File: src/rtl/alarm_ringer.sv
// -----------------------------------------------------------------------------
// alarm_ringer
//   Alarm ringing controller clocked by the 1 Hz time base. Watches the alarm
//   comparator match level and the stop/snooze keys, and sequences the buzzer
//   through IDLE -> RING -> (SNOOZE -> RING)* -> IDLE.
//
//   Optional feature macro: ALARM_BEEP_PATTERN_EN
//     defined   : Buzz beeps 1 s on / 1 s off while ringing, starting with 1
//                 on every entry to RING.
//     undefined : Buzz follows Ringing (steady tone).
//
//   Handshake note: there is no valid/ready traffic here. All inputs are level
//   signals synchronous to _1Hz; an input "event" is the first cycle a level is
//   seen high after having been low on the previous registered sample. Every
//   output is a register updated on the rising edge of _1Hz.
//
//   Observability: the FSM state is fully visible on the Ringing / Snoozing
//   outputs (both low = IDLE), which are registered copies of the state.
// -----------------------------------------------------------------------------
module alarm_ringer #(
   parameter int unsigned RING_SEC   = 60,   // ring duration in cycles, 1..1023
   parameter int unsigned SNOOZE_SEC = 300,  // snooze duration in cycles, 1..1023
   parameter int unsigned SNOOZE_MAX = 3     // snoozes allowed per alarm event, 0..3
) (
   input  logic       _1Hz,
   input  logic       nCR,
   input  logic       ALARM_Clock,
   input  logic       AlarmEn,
   input  logic       StopKey,
   input  logic       SnoozeKey,
   output logic       Buzz,
   output logic       Ringing,
   output logic       Snoozing,
   output logic [1:0] SnoozeCnt
);

   // Timer constants, truncated to the 10-bit timer width.
   localparam logic [9:0] RING_LAST   = 10'(RING_SEC - 1);
   localparam logic [9:0] SNOOZE_LOAD = 10'(SNOOZE_SEC - 1);
   localparam logic [9:0] TMR_MAX     = 10'h3FF;
   localparam logic [1:0] SNOOZE_LIM  = 2'(SNOOZE_MAX);

   typedef enum logic [1:0] {
      ST_IDLE   = 2'd0,
      ST_RING   = 2'd1,
      ST_SNOOZE = 2'd2
   } state_e;

   state_e     state_q, state_d;

   // Input history: previous registered sample of each level input.
   logic       alarm_hist_q;
   logic       stop_hist_q;
   logic       snooze_hist_q;

   // Timers: ring counts up from 0, snooze counts down to 0.
   logic [9:0] ring_tmr_q, ring_tmr_d;
   logic [9:0] snz_tmr_q,  snz_tmr_d;

   // Registered outputs.
   logic [1:0] cnt_q,      cnt_d;
   logic       buzz_q,     buzz_d;
   logic       ringing_q,  ringing_d;
   logic       snoozing_q, snoozing_d;

   // Event detection and timer status.
   logic       alarm_ev;
   logic       stop_ev;
   logic       snooze_ev;
   logic       ring_done;
   logic       snz_done;
   logic       snooze_ok;

   assign alarm_ev  = ALARM_Clock & ~alarm_hist_q;
   assign stop_ev   = StopKey     & ~stop_hist_q;
   assign snooze_ev = SnoozeKey   & ~snooze_hist_q;
   assign ring_done = (ring_tmr_q == RING_LAST);
   assign snz_done  = (snz_tmr_q == 10'd0);
   assign snooze_ok = (cnt_q < SNOOZE_LIM);

   // Input history registers: one sample per input, cleared by reset.
   always_ff @(posedge _1Hz or negedge nCR) begin
      if (!nCR) begin
         alarm_hist_q  <= 1'b0;
         stop_hist_q   <= 1'b0;
         snooze_hist_q <= 1'b0;
      end else begin
         alarm_hist_q  <= ALARM_Clock;
         stop_hist_q   <= StopKey;
         snooze_hist_q <= SnoozeKey;
      end
   end

   // State register.
   always_ff @(posedge _1Hz or negedge nCR) begin
      if (!nCR) begin
         state_q <= ST_IDLE;
      end else begin
         state_q <= state_d;
      end
   end

   // Next-state logic; priority is disarm, stop, snooze, timer expiry.
   always_comb begin
      state_d = state_q;
      if (!AlarmEn) begin
         state_d = ST_IDLE;
      end else begin
         case (state_q)
            ST_IDLE: begin
               if (alarm_ev) begin
                  state_d = ST_RING;
               end
            end
            ST_RING: begin
               if (stop_ev) begin
                  state_d = ST_IDLE;
               end else if (snooze_ev && snooze_ok) begin
                  state_d = ST_SNOOZE;
               end else if (ring_done) begin
                  state_d = ST_IDLE;
               end
            end
            ST_SNOOZE: begin
               if (stop_ev) begin
                  state_d = ST_IDLE;
               end else if (snz_done) begin
                  state_d = ST_RING;
               end
            end
            default: begin
               state_d = ST_IDLE;
            end
         endcase
      end
   end

   // Output and timer next values, derived from the current/next state pair.
   always_comb begin
      ring_tmr_d = 10'd0;
      snz_tmr_d  = 10'd0;
      cnt_d      = cnt_q;
      ringing_d  = (state_d == ST_RING);
      snoozing_d = (state_d == ST_SNOOZE);

      // Ring timer restarts on every entry to RING and saturates rather than wraps.
      if (state_d == ST_RING) begin
         if (state_q != ST_RING) begin
            ring_tmr_d = 10'd0;
         end else if (ring_tmr_q != TMR_MAX) begin
            ring_tmr_d = ring_tmr_q + 10'd1;
         end else begin
            ring_tmr_d = ring_tmr_q;
         end
      end

      // Snooze timer loads on entry to SNOOZE and stops at zero.
      if (state_d == ST_SNOOZE) begin
         if (state_q != ST_SNOOZE) begin
            snz_tmr_d = SNOOZE_LOAD;
         end else if (!snz_done) begin
            snz_tmr_d = snz_tmr_q - 10'd1;
         end else begin
            snz_tmr_d = snz_tmr_q;
         end
      end

      // Snooze count belongs to one alarm event: cleared whenever we land in IDLE.
      if (state_d == ST_IDLE) begin
         cnt_d = 2'd0;
      end else if ((state_q == ST_RING) && (state_d == ST_SNOOZE)) begin
         cnt_d = cnt_q + 2'd1;
      end

`ifdef ALARM_BEEP_PATTERN_EN
      // Beep: 1 on the first RING cycle, then alternate each cycle.
      buzz_d = (state_d == ST_RING) && ((state_q != ST_RING) || !buzz_q);
`else
      // Steady tone for as long as we ring.
      buzz_d = (state_d == ST_RING);
`endif
   end

   // Timer and output registers.
   always_ff @(posedge _1Hz or negedge nCR) begin
      if (!nCR) begin
         ring_tmr_q <= 10'd0;
         snz_tmr_q  <= 10'd0;
         cnt_q      <= 2'd0;
         buzz_q     <= 1'b0;
         ringing_q  <= 1'b0;
         snoozing_q <= 1'b0;
      end else begin
         ring_tmr_q <= ring_tmr_d;
         snz_tmr_q  <= snz_tmr_d;
         cnt_q      <= cnt_d;
         buzz_q     <= buzz_d;
         ringing_q  <= ringing_d;
         snoozing_q <= snoozing_d;
      end
   end

   assign Buzz      = buzz_q;
   assign Ringing   = ringing_q;
   assign Snoozing  = snoozing_q;
   assign SnoozeCnt = cnt_q;

endmodule

File: config.mk
export PLATFORM = asap7
export DESIGN_NAME = alarm_ringer
export DESIGN_NICKNAME = d
export VERILOG_FILES = /design/src/rtl/alarm_ringer.sv
export SDC_FILE = /design/constraint.sdc
export NUM_CORES = 1
export LEC_CHECK = 0
export ABC_AREA = 1
export BUFFER_PORTS_ARGS = -buffer_cell BUFx2_ASAP7_75t_R
export CAP_MARGIN = 20
export CORE_MARGIN = 1.5
export CORE_UTILIZATION = 35
export CORNER = WC
export CTS_CLUSTER_DIAMETER = 50
export DETAILED_ROUTE_END_ITERATION = 6
export GPL_ROUTABILITY_DRIVEN = 0
export PLACE_DENSITY = 0.63
export SLEW_MARGIN = 20
export SYNTH_ARGS = -nofsm -noshare
export SYNTH_HDL_FRONTEND = slang
export SYNTH_SLANG_ARGS = --single-unit
File: constraint.sdc
# times in ps, capacitances in fF
create_clock -name _1Hz -period 730 [get_ports _1Hz]
set_clock_uncertainty 20 [all_clocks]
set_input_delay 73 -clock _1Hz [delete_from_list [all_inputs] [get_ports _1Hz]]
set_output_delay 73 -clock _1Hz [all_outputs]
set_load 0.5 [all_outputs]
==> results of run 1 <==
## tightest hold or removal path, delay by kind of cell
kind / cells / cell delay, ps
buffers and inverters: 3 / 78
## routing by layer
metal / part of all wire (%) / GRT usage [%] / vias to the layer above / wire length, um
M6: 0 / 0 / 0 / 0
M5: 3.6 / 1.32 / 0 / 12
M7: 0 / 0 / - / 0
M2: 43 / 8.08 / 743 / 143
M1: - / - / 555 / -
M4: 4.3 / 0.914 / 11 / 14
M3: 48 / 6.86 / 27 / 158
## worst min path at each step
stage                     start       endpoint  slack (ps)
global route          SnoozeKey  snooze_hist_q          11
CTS                   SnoozeKey  snooze_hist_q          16
floorplan                   nCR   SnoozeCnt[0]          25
detailed placement    SnoozeKey  snooze_hist_q          63
global placement    ALARM_Clock   alarm_hist_q          63
finish                SnoozeKey  snooze_hist_q          20
## power by group through the flow
stage                     sequential (uW)  clock [uW]  combinational, uW
after global routing                 20.4        15.7               6.82
final                                20.4        14.2               6.41
after global placement               21.1           0               5.94
after CTS                            20.4        14.8               6.46
after detailed placement             21.1           0               5.96
after floorplan                      21.0           0               4.36
## stage by stage
stage | setup WS (ps) | hold slack (ps)
after global routing | 228 | 11.5
after CTS | 245 | 16.4
final | 249 | 19.5
after global placement | 256 | 63.2
after floorplan | 274 | 24.8
after detailed placement | 250 | 63.0
## state kept, by name, indices dropped and copies added (netlist names)
signal,count
Snoozing,1
state_q,1
snz_tmr_q,10
snooze_hist_q,1
ring_tmr_q,10
alarm_hist_q,1
stop_hist_q,1
SnoozeCnt,2
## placed cells by master, fill, tap and decap left out, types with 2 or more instances in the layout
master	instances
INVx1	17
NAND2x2	2
AND2x2	8
AND3x1	2
NAND3x1	3
DFFASRHQNx1	27
OA21x2	10
BUFx2	21
OAI21x1	7
AO21x1	3
XNOR2x2	4
NOR2x1	20
NOR3x1	3
XOR2x2	7
TIEHIx1	27
NAND2x1	18
AOI21x1	15
INVx2	3
## final cells by class
| type | instances | area, sq um | area share [%] |
|---|---|---|---|
| multi-input combinational | 106 | 11.5 | 42.3 |
| sequential | 27 | 10.2 | 37.7 |
| tap | 58 | 1.69 | 6.23 |
| timing repair buffer | 17 | 1.24 | 4.57 |
| tie | 27 | 1.18 | 4.35 |
| inverter | 21 | 1.01 | 3.71 |
| clock buffer | 4 | 0.292 | 1.07 |
## repair_timing
| action | CTS | global route |
|---|---|---|
| gates resized for setup | 0 | 0 |
| setup buffers | 0 | 0 |
| endpoints found under the hold margin | 23 | 0 |
| setup endpoints to repair | 0 | 0 |
| hold buffers | 7 | 0 |
## cells by family (layout without fill, tap and decap cells)
logic type,after synthesis,count (layout)
other,1,27
AOI/OAI and AO/OA,35,35
and+or+nand+nor,60,60
buffers and inverters,22,42
xor gates and xnor gates,11,11
DFF,27,27
==> results.md, run 1 <==
- The share of final-layout standard cells stronger than drive strength 1 is 28.7%.
- The critical path start-end classification is flop to flop.
- In this run the power density over the cells is 1510 nW/um^2.
- The depth of the critical timing path with buffers and inverters included is 8.
- The buffering stage count on the worst path with inverters included is 0.
- The worst setup path is captured at a flop.
- Entering global routing, the biggest net connects 28 pins.
- The antenna diode count is 0.
- The xor and xnor area share after synthesis is 7.72%.
- Summed over all nets, the half-perimeter wirelength after detailed placement is 260 um.
- For this run, design rule violations remaining after detail routing come to 0.
- Counting cells, the worst reg-to-reg path comes to 8.
- The final instance count without filler cells is 260.
- TritonCTS created 3 clock buffers.
- The total cell area at the placement stage is 26.3 sq um.
- On the critical path the largest part of the delay comes from simple AND/OR/NAND/NOR gates.
- In this run the vertical extent of the chip is 11.1 um.
- Of the total power, registers draw 49.7%.
- Internal power comes to 26.5 uW.
- The worst IR drop on VDD is 0.485 mV.
- Counting tap cells, the placed design contains a total of 249 instances.
- The most used flip-flop cell after synthesis is DFFASRHQNx1.
- In this design, the stage delay of the slowest critical-path cell is 120 ps.
- For this design the top-level I/O count stands at 11.
- Dividing the detail-routed via count by the number of cells gives 5.14.
- The simple-gate portion of the synthesized area is 25.7%.
- Power comes to 41.0 uW.
- The initial DRC count is 5.
- The run finished with clean final reports.
- Following the worst setup path forward leads to its endpoint at ring_tmr_q[7].
- After layout, the minimum clock period comes to 481 ps.
- Setup violations remaining at the end of the flow were counted as 0.
- The combinational power share is 15.6%.
- The startpoint identified for the worst register-to-register timing path is ring_tmr_q[1].
- The post-synthesis instance area is 22.8 sq um.
- In the global route stage, overall resource usage came out at 3.53%.
- Counting instances in the post-synthesis netlist gives the leading cell types as 27 x DFFASRHQNx1, 20 x NOR2x1, 18 x NAND2x1.
- The number of global-route vias before repair came to 1,286.
- Net switching is 34.9% of the power.
- The number of pins with negative max-slew slack in the final report was 0.
- The net switching power is 14.3 uW.
- Summing the areas of all fa, ha and maj instances in the mapped netlist gives 0% of the synthesized area.
- The clock transition at the register clock pins on the worst setup and hold paths after CTS is 69 ps.
- TritonCTS built the clock tree.
- The total overflow left after global routing is 0.
- The port buffer count is 10.
- The share of Yosys cell area claimed by the top area cell type is 44.8%.
- The overall routed net length is 329 um.
- Setup repair after global routing left no endpoint under its margin.
- In the finished design, the share of the clock period the worst path needs comes to 65.9%.
- After synthesis, the largest family of logic cells by area is simple AND/OR/NAND/NOR gates.
- The fmax is 2080 MHz.
- At the worst endpoint, the required time is 759 ps.
- Once layout is complete, the utilization of the core stands at 43.1%.
- The core outline area is 63.0 sq um.
- Dividing the detail-routed wire length by the instance count gives 1.27 um.
- The share of the Yosys chip area taken by registers is 44.8%.
- For this run, the post-layout net count is 209.
- By area the synthesized netlist is led by DFFASRHQNx1 45%, NOR2x1 7.7%, AOI21x1 7.7%.
- In this run the tightest slew margin relative to its limit is 44.1%.
- The endpoint of the worst register-to-register path is ring_tmr_q[7].
- The reg2reg setup slack is 249 ps.
- In this run, distinct cell masters in the synthesized netlist total 23.
- Walking the worst path, the cells encountered are NOR2x1 -> AND3x1 -> NAND2x1 -> NOR2x1 -> AND2x2 -> NAND2x1 -> AO21x1 -> NOR2x1.
- The pre-antenna-repair detailed-routing pass consisted of 3 iterations.
- Counting instances, the worst hold path has a depth of 3.
- The origin of the worst setup path is ring_tmr_q[1].
- The post-synthesis to final-layout area growth is 18.8%.
- The final sum of negative setup slack is 0 ps.
- The slowest cell on the critical path is DFFASRHQNx1.
- The gate count of the mapped netlist is 156.
- The horizontal die dimension is 11.1 um.
- The routed layout has 1,336 vias.
- The first global-routing pass estimated 571 um of wire.
- The clock network burns 34.6% of the power.
- For this run, the number of Yosys warnings is 1.
- The leading cell type by number of instances after synthesis is DFFASRHQNx1.
- The average footprint of a synthesized cell is 0.146 sq um.
- Counting flops with an async set or reset pin after synthesis yields a share of 100%.
- After floorplanning, the core was divided into 29 placement rows.
- Data on the critical path arrives at its endpoint at 510 ps.
- The clock sink count is 27.
- After routing the design area is 27.1 sq um.
- The die covers 123 sq um.
- The maximum fanout encountered on the critical timing path is 6.
- CTS built an H-tree with a depth of 1.
- At the pin with the least slew margin, the transition time is 179 ps.
- The cell accounting for the most synthesized area is DFFASRHQNx1.
- In this design, the critical path's most frequently occurring cell is NOR2x1.
- The initial utilization of the core area, before any placement, comes to 36.3%.
- Summing the areas of all compound-gate instances in the mapped netlist gives 16.8% of the synthesized area.
- The maximum count of clock buffers along a single path is 2.
- For this design the static power due to leakage is 0.267 uW.
- The later-pin clock latency in the skew report is 75 ps.
- The number of filler cells placed in the layout is 341.
- The worst setup path is launched from a flop.
- The number of failing hold endpoints at the final stage is 0.
- Counting flops and latches in the post-synthesis netlist gives 27.
- The path type of the worst min-delay path is primary input to flop.
- The root cell of the clock tree is BUFx2.
- The tool flagged a number of max-cap violations equal to 0.
- The number of nets still failing antenna checks after routing is 0.
(Power assumes the default switching activity.)
==> run 2: changes to the inputs <==
Settings changed: ABC_AREA 1 to 0.
Clock period 730 ps to 480 ps, I/O delays scaled along.
==> run 2 against run 1 <==
Net effect:
- register-to-register slack got worse by 230 ps
- sequential power rose by 51%
- cell area fell by 6.7%
- routed wire length rose by 4.6%
- synthesized area fell by 11%
- via count rose by 6.7%
- fmax rose by 3.5%
- die area fell by 7.7%
- final cell count fell by 6.5%
- critical path type unchanged
- largest cell class is now sequential cells
==> results.md, run 2 <==
- The power density over the cells is 2630 nW/um^2 (+74%).
- The number of setup violations in the final report is 0 (unchanged).
- The critical path capture point type is a flop.
- The core outline area is 55.5 sq um (-12%).
- The count of synthesis-stage warnings from yosys is 1 (unchanged).
- The average footprint of a synthesized cell is 0.154 sq um (+4.9%).
- The measured slew at the worst slew-check pin is 181 ps (+1.81 ps).
- The initial DRC count came to 30 (+25).
- The number of pins with negative max-slew slack in the final report is 0 (unchanged).
- The combinational power share is 12.7% (-2.9 points).
- The global-route wire length before repair is 570 um (-0.18%).
- The net switching power came to 20.4 uW (+43%).
- The tightest min-delay check is of the primary input to async pin type.
- The half-perimeter wire length after placement is 256 um (-1.6%).
- The overall routed net length came to 344 um (+4.6%).
- The detailed-routing iteration count for the pre-antenna-repair pass is 3 (unchanged).
- The sum of routed wire segments on M2 was 122 um (-15%).
- The post-synthesis register bit count is 27 (unchanged).
- The fmax came to 2150 MHz (+3.5%).
- The wire length on M4 is 24 um (+71%).
- The slowest stage of the critical path belongs to the cell DFFASRHQNx1.
- The clock sink count is 27 (unchanged).
- The minimum clock period after layout is 465 ps (-16.2 ps).
- The maximum fanout encountered on the critical timing path was 10 (+4).
- Walking the worst path, the cells encountered are AND5x2 -> AND2x2 -> AND5x1 -> OA21x2 -> OA211x2.
- The final sum of negative setup slack was 0 ps (unchanged).
- The count of standard-cell rows is 27 (-6.9%).
- Setup repair after global routing left no endpoint under its margin.
- The share of final-layout standard cells stronger than drive strength 1 came to 39.7% (+11 points).
- The overall power after layout came to 66.6 uW (+62%).
- The post-layout utilization of the core is 45.6% (+2.5 points).
- The most common library cell in the layout ignoring fill and taps is BUFx2.
- The cts-stage hold buffer count is 13 (+6).
- The ratio of final minimum period to clock period is 96.8% (+31 points).
- The cell internal power dissipation was 45.9 uW (+74%).
- The biggest cell delay along the critical path is 118 ps (-2 ps).
- The number of placed instances, taps included is 226 (-9.2%).
- The later-pin clock latency in the skew report was 77 ps (about the same).
- The port buffer count is 10 (unchanged).
- The overall die area is 113 sq um (-7.7%).
- The number of failing hold endpoints at the final stage is 0 (unchanged).
- The number of H-tree levels is 1 (unchanged).
- The number of global-route vias before repair came to 1,289 (+0.23%).
- The critical path start-end classification is flop to flop.
- The number of filler cells placed in the layout was 284 (-17%).
- The worst relative slew slack is 43.6% (-0.57 points).
- The cell leakage power is 0.269 uW (+0.96%).
- The count of max-cap constraint violations was 0 (unchanged).
- The TritonCTS buffer count is 3 (unchanged).
- Clock tree synthesis selected as its root buffer the cell BUFx2.
- The share of total power consumed by net switching is 30.6% (-4.2 points).
- The initial standard-cell utilization of the core is 36.8% (+0.56 points).
- The nature of the critical path startpoint is a flop.
- The DRC violations left is 0 (unchanged).
- The antenna diode count was 0 (unchanged).
- The largest net degree at the start of global routing is 28 (unchanged).
- The die span in y was 10.6 um (-3.9%).
- The final instance count without filler cells is 243 (-6.5%).
- The clock transition at the register clock pins on the worst setup and hold paths after CTS came to 70 ps (about the same).
- The average detailed-routed wire length per instance is 1.42 um (+12%).
- The horizontal die dimension is 10.6 um (-3.9%).
- In the layout the commonest cells are 37 x BUFx2, 27 x DFFASRHQNx1, 27 x TIEHIx1.
- The post-synthesis to final-layout area growth is 23.8%.
- Counting instances in the post-synthesis netlist gives the leading cell types as 27 x DFFASRHQNx1, 15 x INVx1, 13 x OA21x2.
- The cell accounting for the most synthesized area is DFFASRHQNx1.
- The required time of the worst setup path is 511 ps (-249 ps).
- The number of gates resized after CTS is 0 (unchanged).
- The maximum count of clock buffers along a single path was 2 (unchanged).
- The post-synthesis instance area is 20.4 sq um (-11%).
- The final net count is 196 (-6.2%).
- The share of Yosys cell area claimed by the top area cell type came to 50.1% (+5.3 points).
- The clock group share of total power is 40.8% (+6.2 points).
- The gate count of the mapped netlist is 133 (-15%).
- The count of vias placed by the detailed router is 1,425 (+6.7%).
- The flow ran to the end, and the final reports show no timing, DRC or antenna violations.
- The worst-case hold slack is 14.5 ps (-5.00 ps).
- The number of nets still failing antenna checks after routing is 0 (unchanged).
- The clock tree from TritonCTS is done.
- Sorting the synthesized cells by area gives the leading types as DFFASRHQNx1 50%, OA21x2 6.5%, AND3x1 4.7%.
- The M3 routed wirelength is 187 um (+18%).
- The arrival time of data at the critical path endpoint came to 495 ps (-15 ps).
- The global router's overall resource usage is 3.82% (+0.29 points).
- The worst IR drop on VDD is 0.926 mV (+91%).
- The ratio of routed vias to standard cells is 5.86 (+14%).
- The leading cell type by number of instances after synthesis is DFFASRHQNx1.
- Among all flip-flop cells after synthesis, the most frequent one is DFFASRHQNx1.
- The post-synthesis sequential area ratio is 50.1% (+5.3 points).
- The total congestion overflow is 0 (unchanged).
- The share of flip-flops with an asynchronous set or reset is 100% (unchanged).
- The share of power burned in registers is 46.4% (-3.3 points).
- The count of pins on the block boundary is 11 (unchanged).
- The number of setup buffers added after CTS is 0 (unchanged).
- The number of library cell types mapped by synthesis came to 28 (+22%).
-- run 2: final timing paths --
path                                      end  depth (start not counted)  slack (ps)          from
worst max register to register  ring_tmr_q[1]                          5          15  snz_tmr_q[2]
worst min-delay path             snz_tmr_q[0]                          3          15           nCR
worst max-delay path            ring_tmr_q[1]                          5          15  snz_tmr_q[2]
max in group asynchronous       ring_tmr_q[7]                          3         376           nCR
worst min register to register   snz_tmr_q[9]                          2          75  snz_tmr_q[9]
min in group _1Hz               snooze_hist_q                          4          19     SnoozeKey
-- run 2: layout make-up --
cell class | count | area [sq um] | share of cell area, %
Clock buffer | 4 | 0.423 | 1.67
Inverter | 15 | 0.656 | 2.59
Multi-Input combinational cell | 82 | 8.76 | 34.6
Sequential cell | 27 | 10.2 | 40.4
Tap cell | 54 | 1.57 | 6.22
Tie cell | 27 | 1.18 | 4.67
Timing Repair Buffer | 34 | 2.48 | 9.79
-- run 2: power groups by stage --
stage	logic (uW)	clock network, uW	registers (uW)
6_report	8.48	27.2	30.9
5_1_grt	9.09	28.9	30.9
4_1_cts	8.45	27.9	30.9
3_5_place_dp	7.06	0	31.9
3_3_place_gp	7.02	0	31.9
2_1_floorplan	4.99	0	31.9
-- run 2: logic make-up (layout without fill, tap and decap cells) --
| group | after synthesis | count (layout) | synth area share (%) |
|---|---|---|---|
| XOR/XNOR | 6 | 6 | 4.71 |
| other | 1 | 27 | 0.214 |
| AND/OR/NAND/NOR | 45 | 45 | 22.0 |
| AO/OA/AOI/OAI | 31 | 31 | 16.2 |
| flip-flops | 27 | 27 | 50.1 |
| buffers and inverters | 23 | 53 | 6.85 |
-- run 2: routing by layer --
layer | vias up | share of wire [%] | track usage [%]
M5 | 0 | 2.9 | 0.815
M6 | 0 | 0 | 0
M4 | 10 | 7.0 | 1.40
M1 | 539 | - | -
M3 | 61 | 54 | 8.34
M2 | 815 | 35 | 7.82
M7 | - | 0 | 0
-- run 2: critical path, delay by kind of cell (launching register included) --
kind,cells,cell delay [ps]
AO/OA/AOI/OAI,2,104
flip-flops,1,118
AND/OR/NAND/NOR,3,196
-- run 2: per-stage QoR --
step                      worst slack (ps)  cell area [sq um]
final                                 15.3               25.3
after detailed placement              30.4               23.9
after CTS                             17.6               25.3
after floorplan                       11.5               21.6
after global placement                37.3               23.9
after global routing                  7.92               25.3
==> run 3: changes to the inputs <==
Settings changed: BUFFER_PORTS_ARGS -buffer_cell BUFx2_ASAP7_75t_R to -buffer_cell BUFx4_ASAP7_75t_R.
==> run 3 against run 2 <==
Net effect:
- global-route usage increased by 0.086 points
- routed wire length shrank 0.58%
- register-to-register slack better by 2 ps
- count of clock-buffer cells in the layout stayed put
- power rose by 0.35%
- sequential share of layout area down 0.12 points
- cell area increased by 0.29%
- critical endpoint unchanged
==> results.md, run 3 (same netlist as run 2, synthesis figures left out) <==
- The run finished with clean final reports.
- The core outline area is 55.5 sq um (unchanged).
- The origin of the worst setup path is snz_tmr_q[2].
- The net switching power came to 20.4 uW (-0.20%).
- The minimum clock period after layout is 462 ps (-2.26 ps).
- The wire length on M4 is 22 um (-8.3%).
- The sum of routed wire segments on M2 is 132 um (+8.2%).
- Relative to the synthesized area, the layout overhead comes to 24.2%.
- The slowest stage of the critical path belongs to the cell DFFASRHQNx1.
- The overall die area is 113 sq um (unchanged).
- The number of failing hold endpoints at the final stage came to 0 (unchanged).
- The global router's overall resource usage is 3.90% (+0.086 points).
- The kind of cell adding the most delay to the critical path is simple AND/OR/NAND/NOR gates.
- The ratio of routed vias to standard cells was 5.72 (-2.5%).
- The path with the worst hold slack has its endpoint at state_q[0].
- The arrival time of data at the critical path endpoint is 493 ps (-2 ps).
- The worst relative slew slack came to 44.9% (+1.4 points).
- The worst IR drop on VDD is 0.805 mV (-13%).
- In this run the most critical hold path is launched from AlarmEn.
- The number of pins with negative max-slew slack in the final report was 0 (unchanged).
- The clock group share of total power is 40.7% (about the same).
- The half-perimeter wire length after placement is 262 um (+2.5%).
- The clock tree from TritonCTS is done.
- The share of final-layout standard cells stronger than drive strength 1 is 38.7% (-0.97 points).
- The setup path with the least slack is of type flop to flop.
- The average detailed-routed wire length per instance is 1.43 um (+0.66%).
- The share of total power consumed by net switching is 30.5% (-0.17 points).
- The die span in y is 10.6 um (unchanged).
- The number of setup violations in the final report was 0 (unchanged).
- In this run the critical register-to-register path is launched from snz_tmr_q[2].
- The buffering stage count on the worst path with inverters included is 0 (unchanged).
- The total congestion overflow was 0 (unchanged).
- The TritonCTS buffer count came to 3 (unchanged).
- The clock transition at the register clock pins on the worst setup and hold paths after CTS is 71 ps (about the same).
- The count of standard-cell rows is 27 (unchanged).
- The power density over the cells is 2630 nW/um^2 (about the same).
- The cell internal power dissipation is 46.2 uW (+0.58%).
- The biggest cell delay along the critical path was 117 ps (about the same).
- The required time of the worst setup path is 511 ps (about the same).
- The number of cells on the worst hold path is 3.
- The count of pins on the block boundary is 11 (unchanged).
- The DRC violations left is 0 (unchanged).
- The final sum of negative setup slack came to 0 ps (unchanged).
- The final net count is 193 (-1.5%).
- The number of nets still failing antenna checks after routing is 0 (unchanged).
- The measured slew at the worst slew-check pin is 176 ps (-4.32 ps).
- The number of global-route vias before repair is 1,311 (+1.7%).
- The ratio of final minimum period to clock period was 96.3% (-0.47 points).
- The detailed-routing iteration count for the pre-antenna-repair pass is 3 (unchanged).
- Setup repair after global routing left no endpoint under its margin.
- The combinational power share is 13.0% (+0.3 points).
- The count of max-cap constraint violations came to 0 (unchanged).
- The root cell of the clock tree is BUFx2.
- The global-route wire length before repair came to 581 um (+1.9%).
- The maximum fanout encountered on the critical timing path is 10 (unchanged).
- The number of setup buffers added after CTS is 0 (unchanged).
- The fmax is 2160 MHz (+0.49%).
- The largest net degree at the start of global routing is 28 (unchanged).
- The initial DRC count is 32 (+6.7%).
- The min-delay analysis places its worst path in the category primary input to flop.
- The clock sink count came to 27 (unchanged).
- The initial standard-cell utilization of the core is 36.8% (unchanged).
- The worst setup path is launched from a flop.
- The horizontal die dimension is 10.6 um (unchanged).
- The antenna diode count is 0 (unchanged).
- The endpoint of the worst register-to-register path is ring_tmr_q[1].
- The reg2reg setup slack is 18 ps (+2 ps).
- The top cell types in the final layout, fill and taps aside, are 27 x DFFASRHQNx1, 27 x TIEHIx1, 24 x BUFx2.
- The share of power burned in registers was 46.3% (about the same).
- The maximum count of clock buffers along a single path is 2 (unchanged).
- The cell leakage power came to 0.278 uW (+3.5%).
- The number of gates resized after CTS is 0 (unchanged).
- The count of vias placed by the detailed router is 1,372 (-3.7%).
- The overall power after layout was 66.8 uW (+0.35%).
- The M3 routed wirelength is 177 um (-5.3%).
- The port buffer count is 10 (unchanged).
- The worst reg2reg path depth is 5 (unchanged).
- The later-pin clock latency in the skew report is 77 ps (about the same).
- The critical path capture point type is a flop.
- The overall routed net length was 342 um (-0.58%).
- The number of H-tree levels is 1 (unchanged).
- The critical path goes through AND5x2 -> AND2x2 -> AND5x1 -> OA21x2 -> OA211x2.
run 3: cell types whose count changed in the layout (fill, tap and decap cells not counted), sizes merged:
| cell | change |
|---|---|
| BUF | -3 |
run 3: power groups by stage:
stage / combinational (uW) / clock, uW / sequential, uW
after global placement: 7.54 / 0 / 31.9
after floorplan: 4.99 / 0 / 31.9
after detailed placement: 7.62 / 0 / 31.9
after CTS: 8.69 / 28.3 / 30.9
final: 8.68 / 27.2 / 30.9
after global routing: 9.20 / 29.4 / 31.0
run 3: layer usage:
metal | track usage, % | vias up | part of all wire [%]
M4 | 1.36 | 10 | 6.4
M5 | 0.852 | 0 | 2.6
M3 | 8.26 | 57 | 52
M7 | 0 | - | 0
M6 | 0 | 0 | 0
M1 | - | 533 | -
M2 | 8.35 | 772 | 39
run 3: layout make-up:
class	count	area (sq um)
timing repair buffer	31	2.55
clock buffer	4	0.423
sequential	27	10.2
tap	54	1.57
fill	295	30.1
tie	27	1.18
multi-input combinational	82	8.76
inverter	15	0.656
run 3: through the flow:
step	cells	cell area (sq um)	hold WS (ps)	utilization (%)	worst slack, ps
2_1_floorplan	159	21.6	-0.248	-	11.5
3_3_place_gp	226	24.2	47.6	43.7	37.7
3_5_place_dp	226	24.2	47.9	43.7	29.1
4_1_cts	240	25.4	3.08	45.7	16.2
5_1_grt	240	25.4	0.808	45.7	3.19
6_report	240	25.4	6.77	45.7	17.6
run 3: what timing repair did:
action | 4_1_cts | 5_1_grt
hold endpoints to repair | 31 | 0
setup endpoints to repair | 0 | 0
hold buffers | 10 | 0
run 3: worst max path at each step:
stage | end | slack (ps) | depth (start not counted)
finish | ring_tmr_q[1] | 18 | 5
global route | ring_tmr_q[7] | 3 | 5
CTS | ring_tmr_q[1] | 16 | 5
detailed placement | ring_tmr_q[1] | 29 | 5
global placement | ring_tmr_q[7] | 38 | 5
floorplan | ring_tmr_q[3] | 12 | 6
run 3: tightest hold or removal path, stage by stage:
cell and delay (ps):
BUFx2 23, BUFx4 39, OA21x2 29
